--- src/rtl/ks_pipe_adder.sv ---
// ks_pipe_adder: pipelined Kogge-Stone adder/subtractor with valid/ready flow control.
// Prefix levels are grouped PIPE_EVERY per stage; the sum XOR is formed after the final register.
module ks_pipe_adder #(
  parameter int WIDTH      = 16,
  parameter int PIPE_EVERY = 1
) (
  input  logic             clk,
  input  logic             rst,
  input  logic             in_valid,
  output logic             in_ready,
  input  logic [WIDTH-1:0] x1,
  input  logic [WIDTH-1:0] x2,
  input  logic             cin,
  input  logic             sub,
  output logic             out_valid,
  input  logic             out_ready,
  output logic [WIDTH-1:0] s,
  output logic             cout,
  output logic             ovf,
  output logic [WIDTH-1:0] p_out,
  output logic [WIDTH-1:0] g_out
);
  localparam int LEVELS = $clog2(WIDTH);
  localparam int NS     = 1 + (LEVELS + PIPE_EVERY - 1) / PIPE_EVERY;

  logic             adv;
  logic [WIDTH-1:0] b_eff;
  logic [WIDTH-1:0] p_in;
  logic [WIDTH-1:0] g_in;
  logic             c0;

  // st_p/st_g/st_c0 ride along unchanged; st_gg/st_gp hold the prefix groups built so far.
  logic             st_v  [NS];
  logic             st_c0 [NS];
  logic [WIDTH-1:0] st_p  [NS];
  logic [WIDTH-1:0] st_g  [NS];
  logic [WIDTH-1:0] st_gg [NS];
  logic [WIDTH-1:0] st_gp [NS-1];

  // Combinational output of each prefix level; the last level needs no group propagate.
  logic [WIDTH-1:0] lvl_gg [1:LEVELS];
  logic [WIDTH-1:0] lvl_gp [1:LEVELS-1];

  logic [WIDTH-1:0] g_fin;

  assign adv      = ~out_valid | out_ready;
  assign in_ready = adv | rst;

  assign b_eff = sub ? ~x2 : x2;
  assign c0    = sub ? ~cin : cin;
  assign p_in  = x1 ^ b_eff;
  // Carry-in folded into bit 0 so G[i-1:0] is directly the carry into bit i.
  assign g_in  = (x1 & b_eff) | {{(WIDTH-1){1'b0}}, p_in[0] & c0};

  // NOTE: sequential state uses non-blocking assignments so every stage samples pre-edge values.
  always_ff @(posedge clk) begin
    if (rst) begin
      // NOTE: data registers are cleared along with the valids so every output reads 0 after reset.
      st_v[0]  <= 1'b0;
      st_c0[0] <= 1'b0;
      st_p[0]  <= '0;
      st_g[0]  <= '0;
      st_gg[0] <= '0;
      st_gp[0] <= '0;
    end else if (adv) begin
      st_v[0]  <= in_valid;
      st_c0[0] <= c0;
      st_p[0]  <= p_in;
      st_g[0]  <= g_in;
      st_gg[0] <= g_in;
      st_gp[0] <= p_in;
    end
  end

  for (genvar k = 0; k < LEVELS; k++) begin : g_level
    localparam int D = 1 << k;
    localparam logic [WIDTH-1:0] LOW_ONES = {WIDTH{1'b1}} >> (WIDTH - D);

    logic [WIDTH-1:0] src_g;
    logic [WIDTH-1:0] src_p;

    if (k % PIPE_EVERY == 0) begin : g_from_reg
      assign src_g = st_gg[k / PIPE_EVERY];
      assign src_p = st_gp[k / PIPE_EVERY];
    end else begin : g_from_comb
      assign src_g = lvl_gg[k];
      assign src_p = lvl_gp[k];
    end

    // Shifting in zeros (G) and ones (P) makes nodes below D pass through untouched.
    assign lvl_gg[k+1] = src_g | (src_p & (src_g << D));

    if (k + 1 < LEVELS) begin : g_prop
      assign lvl_gp[k+1] = src_p & ((src_p << D) | LOW_ONES);
    end
  end

  for (genvar j = 1; j < NS; j++) begin : g_stage
    localparam int LV_DONE = (j * PIPE_EVERY < LEVELS) ? j * PIPE_EVERY : LEVELS;

    always_ff @(posedge clk) begin
      if (rst) begin
        st_v[j]  <= 1'b0;
        st_c0[j] <= 1'b0;
        st_p[j]  <= '0;
        st_g[j]  <= '0;
        st_gg[j] <= '0;
      end else if (adv) begin
        st_v[j]  <= st_v[j-1];
        st_c0[j] <= st_c0[j-1];
        st_p[j]  <= st_p[j-1];
        st_g[j]  <= st_g[j-1];
        st_gg[j] <= lvl_gg[LV_DONE];
      end
    end

    if (j < NS - 1) begin : g_gp_reg
      always_ff @(posedge clk) begin
        if (rst) begin
          st_gp[j] <= '0;
        end else if (adv) begin
          st_gp[j] <= lvl_gp[LV_DONE];
        end
      end
    end
  end

  assign g_fin     = st_gg[NS-1];
  assign out_valid = st_v[NS-1];
  assign s         = st_p[NS-1] ^ {g_fin[WIDTH-2:0], st_c0[NS-1]};
  assign cout      = g_fin[WIDTH-1];
  assign ovf       = g_fin[WIDTH-1] ^ g_fin[WIDTH-2];
  assign p_out     = st_p[NS-1];
  assign g_out     = st_g[NS-1];

endmodule

--- config.mk ---
export PLATFORM = ihp-sg13g2
export DESIGN_NAME = ks_pipe_adder
export DESIGN_NICKNAME = d
export VERILOG_FILES = /design/src/rtl/ks_pipe_adder.sv
export SDC_FILE = /design/constraint.sdc
export NUM_CORES = 1
export LEC_CHECK = 0
export BUFFER_PORTS_ARGS = -buffer_cell sg13g2_buf_4
export CORE_ASPECT_RATIO = 0.7
export CORE_UTILIZATION = 35
export DETAILED_ROUTE_END_ITERATION = 8
export GPL_TIMING_DRIVEN = 0
export MAX_ROUTING_LAYER = Metal4
export PLACE_DENSITY = 0.6
export REMOVE_ABC_BUFFERS = 1
export SYNTH_ARGS = -nofsm -noshare
export SYNTH_HDL_FRONTEND = slang
export SYNTH_SLANG_ARGS = --single-unit
--- constraint.sdc ---
create_clock -name clk -period 2.3 [get_ports clk]
set_clock_uncertainty 0.15 [all_clocks]
set_input_delay 0.46 -clock clk [delete_from_list [all_inputs] [get_ports clk]]
set_output_delay 0.46 -clock clk [all_outputs]
set_load 0.03 [all_outputs]
== Word-level counts from Yosys, hierarchy flattened ==
Memory sizes are Yosys's and may differ from the RTL's.
Cells that the tools add are included.
Storage, ports and cells
  flip-flop bits (word level): 0
  bits in latches: 0
  bits in writable memories: 314
  ROM bits: 0
  input port bits: 38
  output and inout port bits: 52
  memories kept: 6
Operators by class
  add/sub/neg operators: 0
  multiply operators: 0
  divide/modulo/power cells: 0
  order comparisons: 0
  eq/ne operators: 0
  shift-type cells: 0
  mux-type cells: 36
  bitwise operators: 51
  reductions and logical operators: 0
Memories
  st_g: words 5, bits a word 16, read ports 5, clocked after Yosys merged registers in 0, wr ports 5, RTL line 36  | logic [WIDTH-1:0] st_g [NS];
  st_gg: words 5, bits a word 16, read ports 5, clocked after Yosys merged registers in 0, wr ports 5, RTL line 37  | logic [WIDTH-1:0] st_gg [NS];
  st_p: words 5, bits a word 16, read ports 5, clocked after Yosys merged registers in 0, wr ports 5, RTL line 35  | logic [WIDTH-1:0] st_p [NS];
  st_gp: words 4, bits a word 16, read ports 4, clocked after Yosys merged registers in 0, wr ports 4, RTL line 38  | logic [WIDTH-1:0] st_gp [NS-1];
  st_c0: words 5, bits a word 1, read ports 5, clocked after Yosys merged registers in 0, wr ports 5, RTL line 34  | logic st_c0 [NS];
  st_v: words 5, bits a word 1, read ports 5, clocked after Yosys merged registers in 0, wr ports 5, RTL line 33  | logic st_v [NS];
Operators with widths (count)
  16-bit two-way mux: 20
  16-bit bitwise AND: 8
  16-bit OR: 4
  16-bit XOR: 2
  1-bit OR: 31
  1-bit two-way mux: 16
  16-bit NOT: 1
  16-bit by 1-bit OR with 16-bit output: 1
  1-bit NOT: 2
  1-bit bitwise AND: 1
  1-bit XOR: 1

== Depth between registers and ports, before layout ==
Gate-level depths: netlist of run 1.
  depth after elaboration: 6
  depth in mapped cells: 7
  gate-level depth less buffers: 4

== Worst setup path after synthesis of run 1 ==
OpenSTA, ideal clock, no wires.
  path kind: input -> output
  start point: in out_ready
  end point: out in_ready
  data arrival time: 914 ps
  setup slack: 776 ps
  cell stages on the path: 5
  cells stage by stage: nand2b_2 -> nor2_1 -> buf_8 -> inv_4 -> buf_8
Between the ends
  word-level cells in the longest chain between the ends: 2
Ends and longest elaborated chain
  start, declared: RTL line 16  | input logic out_ready,
  1-bit OR: RTL line 46  | assign adv = ~out_valid | out_ready;
  1-bit OR: RTL line 47  | assign in_ready = adv | rst;
  end, declared: RTL line 10  | output logic in_ready,
Every way passes these cells.

== Final worst setup path of run 1 ==
Ends and elaborated chain as after synthesis.

==> results of run 1 <==
[cells in the final DEF, fill, tap and decap left out, types with 2 or more instances in the layout]
master and n:
a21o_1 14, nand2b_1 2, buf_1 95, nand3_1 35, nand2_1 50, nor3_1 15
o21ai_1 85, tiehi 264, inv_1 214, dfrbpq_1 264, xnor2_1 30, a22oi_1 164
buf_16 49, xor2_1 20, a21oi_1 53, buf_2 2, buf_4 89
[registers in the layout (all words and copies together) (netlist names)]
register,count
st_p,62
st_g,61
st_c0,5
st_v,5
st_gg,79
st_gp,52
[through the flow]
| step | setup slack (ns) | hold slack [ns] | instances | cell area, um2 |
|---|---|---|---|---|
| after floorplan | -4.17 | 0.112 | 1216 | 20900 |
| after global placement | -8.30 | 0.122 | 1305 | 22100 |
| after detailed placement | -0.140 | 0.127 | 1402 | 22800 |
| after CTS | 0.0386 | 0.134 | 1451 | 25100 |
| after global routing | 0.0537 | 0.141 | 1451 | 25100 |
| final | 0.180 | 0.131 | 1451 | 25100 |
[routing by layer]
layer | global-route usage, % | routed length, um | up-vias
Metal5 | - | 0 | -
Metal1 | - | - | 4220
Metal2 | 15.0 | 18600 | 3305
Metal3 | 10.9 | 17300 | 24
Metal4 | 0 | 221 | 0
[power groups by stage]
| stage | clock network [mW] | registers [mW] | logic (mW) |
|---|---|---|---|
| 4_1_cts | 4.60 | 6.49 | 0.329 |
| 3_5_place_dp | 0 | 6.54 | 0.327 |
| 2_1_floorplan | 0 | 6.50 | 0.198 |
| 5_1_grt | 4.77 | 6.50 | 0.381 |
| 6_report | 4.53 | 6.48 | 0.330 |
| 3_3_place_gp | 0 | 6.53 | 0.308 |
[cells in the mapped netlist, drive strengths merged]
library cell,number
a21o,14
a21oi,53
a22oi,164
buf,61
dfrbpq,264
inv,215
nand2,50
nand2b,3
nand3,35
nor2,2
nor2b,2
nor3,15
o21ai,85
tiehi,1
xnor2,30
xor2,20
[logic make-up (layout without fill, tap and decap cells)]
kind of cell | after synthesis | count (layout)
compound gates | 316 | 316
xor+xnor | 50 | 50
flops | 264 | 264
other cells | 1 | 264
simple gates | 107 | 107
buf+inv | 276 | 450
[final cells by class]
cell class / instances / area [um2]
Clock buffer: 49 / 2220
Fill cell: 3440 / 32700
Tie cell: 264 / 1920
Inverter: 215 / 1180
Sequential cell: 264 / 12900
Timing Repair Buffer: 186 / 2000
Multi-Input combinational cell: 473 / 4830
[how the worst max path moves through the flow]
stage / start / to / cells after the start
2_1_floorplan: out_ready / in_ready / 3
3_3_place_gp: out_ready / in_ready / 5
3_5_place_dp: out_ready / st_gp[1][6]$_SDFFCE_PN0P_ / 11
4_1_cts: out_ready / in_ready / 9
5_1_grt: out_ready / in_ready / 9
6_report: out_ready / in_ready / 9
[worst max-delay path, cell delays in order]
cell and delay (ns):
buf_4 0.06, nand2b_2 0.12, nor2_2 0.09, buf_2 0.15, buf_1 0.16, buf_2 0.17, inv_4 0.03, buf_1 0.13
buf_4 0.13
==> impl_metrics.toml, run 1 <==
[status]
status = "finished clean"

[clock_tree]
cts_tree = "built"
hold_buffers = 0
worstSkewPairLatency_ns = 0.26
cts_buffer_depth = 3
post_cts.repair.setup_buffers = 0
cts_resized = 2
cts_buffers = 42
htree_num_levels = 3
clock_sinks = 264
cts-root-buf = "buf_16"
cts.reportedPaths.clkPinSlew_ns = 0.02

[finish]
drive_above_1_share_pct = 9.92
nets = 1484
syn_to_final_growth_pct = 22.5
n_antenna_cell = 0
utilization_pct = 43.4

[logic_synthesis]
muxShareOfSynthArea_pct = 0
yosysWarningCount = 1
synth_xor_area_share_pct = 3.55
postSynthCellCount = 1014
syn_area_per_cell_um2 = 20.2
synth_compound_area_share_pct = 15.7
synth.top_cell.area_share_pct = 63.2
synthSimpleGateAreaFrac_pct = 4.33
yosys.area.top_type = "dfrbpq_1"
synth_comb_area_leader = "compound AO/OA/AOI/OAI gates"
syn_area_um2 = 20500
synth_area_leaders = "dfrbpq_1 (63%), a22oi_1 (8.7%), inv_1 (5.7%)"
ys_ff_latch = 264
ys_types = 23
ys_seq_area_share_pct = 63.2

[power_and_ir_drop]
p_int_mw = 9.62
p_switching_mw = 1.72
seqPwrFrac_pct = 57.2
switching_share_pct = 15.2
total_leakage_power_nw = 2190
p_per_area_nw_per_um2 = 452
p_comb_share_pct = 2.9
power_mw = 11.3
clkPwrFrac_pct = 39.9
ir_drop_mv = 7.37

[grt]
grt_pass1_vias = 8391
grt_pass1_wl_mm = 57.1
antenna_found_initial = 0
track_usage_pct = 8.86
grt-ovfl-total = 0
grt_max_degree = 9

[sta]
fin_crit_ns = 2.12
finalSetupViolCount = 0
finalHoldViolations = 0
drv_fanout = 0
rsz0062_at_grt = "no"
max_freq_mhz = 472
max-slew-margin-rel_pct = 84.2
final_max_slew_viol_count = 0
tns_ns = 0
worst_slew_pin_slew_ns = 0.397
layout_worst_path_cycle_share_pct = 92.2

[routing]
detail-route-antenna-nets = 0
vias = 7549
drtPass1Iterations = 4
wl_per_cell_um = 25.0
wl_mm = 36.2
routed_via_density = 5.20
drt_iter0_markers = 288
drc = 0

[setup_path]
crit_required_ns = 1.69
reg2reg_depth = 9
r2r_setup_slack_ns = 0.42
worstSetupStartpointType = "input port"
cp-end-kind = "primary output"
r2r-start = "st_v[4]$_SDFFCE_PN0P_"
reg2reg_to = "st_g[1][5]$_SDFFCE_PN0P_"
cp_max_fo = 8
cp.arrival_ns = 1.51
critPathKind = "in2out"

[worst_hold_path]
holdPathEnd = "st_gg[3][13]$_SDFFCE_PN0P_"
hold_path.class = "reg2reg"
holdPathStages = 2
hold_path.startpoint = "st_gg[3][13]$_SDFFCE_PN0P_"

[placement]
place.gp.congestion = 0.589
dp.final_hpwl_mm = 27.2
io_buffers = 89

[floorplan]
rows = 53
die_y_um = 237
well_tap_count = 0
start_util_pct = 35.4
core_um2 = 57800
io_pins = 90
die_area_um2 = 76900
die_w_um = 324

[run]
drv_cap = 0
(Power assumes the default switching activity.)
==> run 2: changes to the inputs <==
--- a/config.mk
+++ b/config.mk
@@ -11,7 +11,7 @@
 export DETAILED_ROUTE_END_ITERATION = 8
 export GPL_TIMING_DRIVEN = 0
 export MAX_ROUTING_LAYER = Metal4
-export PLACE_DENSITY = 0.6
+export PLACE_DENSITY = 0.51
 export REMOVE_ABC_BUFFERS = 1
 export SYNTH_ARGS = -nofsm -noshare
 export SYNTH_HDL_FRONTEND = slang
==> run 2 against run 1 <==
Fmax is 0.52% higher. Die area unchanged. Critical path type unchanged. Global-route usage is 0.13 points lower. Register-to-register slack better by 0.06 ns. Cell area shrank 0.13%. Clock power hardly changed. Clock-buffer cell count is the same.
==> impl_metrics.toml, run 2 (same netlist as run 1, synthesis figures left out) <==
[sta]
finalHoldViolations = 0
max-slew-margin-rel_pct = 87.4
finalSetupViolCount = 0
whs_ns = 0.130
worst_slew_pin_slew_ns = 0.316
rsz0062_at_grt = "no"
max_freq_mhz = 474
drv_fanout = 0
final_max_slew_viol_count = 0
fin_crit_ns = 2.11
layout_worst_path_cycle_share_pct = 91.7

[setup_path]
critPathBufInv = 7
r2r_setup_slack_ns = 0.48
cp_cell_sequence = "buf_4, nand2b_2, nor2_2, buf_4, buf_4, buf_4, inv_4, buf_1, buf_4"
reg2reg_depth = 9
crit_cells = 9
slowest_delay_ns = 0.17
cp-end-kind = "primary output"
reg2reg_to = "st_p[2][1]$_SDFFCE_PN0P_"
worstSetupStartpointType = "input port"
cp_max_fo = 8
crit_required_ns = 1.69
crit_family = "buffers and inverters"
r2r-start = "st_v[4]$_SDFFCE_PN0P_"
crit_top_cell = "buf_4"
cp.arrival_ns = 1.50
critPathKind = "in2out"
slowest_stage = "buf_4"

[worst_hold_path]
hold_path.startpoint = "st_gg[3][15]$_SDFFCE_PN0P_"
hold_path.class = "reg2reg"
holdPathStages = 2
holdPathEnd = "st_gg[3][15]$_SDFFCE_PN0P_"

[power_and_ir_drop]
p_per_area_nw_per_um2 = 453
power_mw = 11.3
ir_drop_mv = 10.1
total_leakage_power_nw = 2190

[grt]
antenna_found_initial = 0
grt_max_degree = 9
grt_pass1_wl_mm = 56.6
track_usage_pct = 8.73
grt_pass1_vias = 8254
grt-ovfl-total = 0

[floorplan]
rows = 53
die_area_um2 = 76900
io_pins = 90
die_w_um = 324
well_tap_count = 0
die_y_um = 237
core_um2 = 57800
start_util_pct = 35.4

[placement]
place.gp.congestion = 0.585
dp.final_hpwl_mm = 26.9
placed_area_um2 = 22800
place_inst = 1396
io_buffers = 89

[routing]
drc = 0
wl_metal3_mm = 17.5
drtPass1Iterations = 4
wl_mm = 36.1
metal4WireLength_um = 88
wl_metal2_mm = 18.5
routed_via_density = 5.23
wl_per_cell_um = 25.0
drt_iter0_markers = 235
vias = 7547
detail-route-antenna-nets = 0

[clock_tree]
cts_buffer_depth = 3
cts-root-buf = "buf_16"
clock_sinks = 264
worstSkewPairLatency_ns = 0.26
cts.reportedPaths.clkPinSlew_ns = 0.02
hold_buffers = 0
cts_buffers = 42
htree_num_levels = 3
cts_tree = "built"

[status]
status = "finished clean"

[finish]
utilization_pct = 43.3
largest_reg_flops = 79
final_cell_mix = "dfrbpq_1 (264), tiehi (264), inv_1 (214), a22oi_1 (164), buf_4 (92)"
n_antenna_cell = 0
stdcell_area_um2 = 25000
drive_above_1_share_pct = 10.0
top_register = "st_gg"
nets = 1477
largestRegisters = "st_gg x79, st_p x62, st_g x61"
syn_to_final_growth_pct = 22.3
finalNonFillerCells = 1444

[run]
drv_cap = 0
## run 2: worst max path at each step
stage               from                          to  slack [ns]
2_1_floorplan  out_ready                    in_ready       -4.17
3_3_place_gp   out_ready                    in_ready       -8.62
3_5_place_dp   out_ready  st_gp[3][14]$_SDFFCE_PN0P_       -0.38
4_1_cts        out_ready                    in_ready       0.009
5_1_grt        out_ready                    in_ready         0.1
6_report       out_ready                    in_ready        0.19
## run 2: layout make-up
class | count | area, um2
Sequential cell | 264 | 12900
Timing Repair Buffer | 179 | 1970
Clock buffer | 49 | 2220
Tie cell | 264 | 1920
Fill cell | 3470 | 32700
Multi-Input combinational cell | 473 | 4830
Inverter | 215 | 1180
## run 2: per-stage QoR
| stage | TNS, ns | setup slack [ns] |
|---|---|---|
| after global placement | -1809.31 | -8.62 |
| after global routing | 0 | 0.0971 |
| final | 0 | 0.191 |
| after detailed placement | -6.15 | -0.385 |
| after CTS | 0 | 0.00907 |
| after floorplan | -911.43 | -4.17 |
## run 2: power breakdown
group          switching (mW)  total [mW]  internal (mW)
registers              0.0833        6.48           6.40
logic                   0.205       0.328          0.123
clock network            1.43        4.53           3.09
## run 2: timing repair
item | in CTS | in global routing
gates resized for setup | 6 | 1
hold endpoints to repair | 0 | 0
setup buffers | 0 | 0
setup endpoints to repair | 9 | 1
## run 2: routing by layer
metal / share of wire [%] / global-route usage, % / up-vias
Metal2: 51 / 14.5 / 3312
Metal3: 48 / 11.0 / 28
Metal5: 0 / - / -
Metal4: 0.24 / 0 / 0
Metal1: - / - / 4207
## run 2: worst min-delay path, delay by kind of cell, from the launching register on
kind	cells	cell delay (ns)
AND/OR/NAND/NOR	1	0.04
AO/OA/AOI/OAI	1	0.04
flip-flops	1	0.17
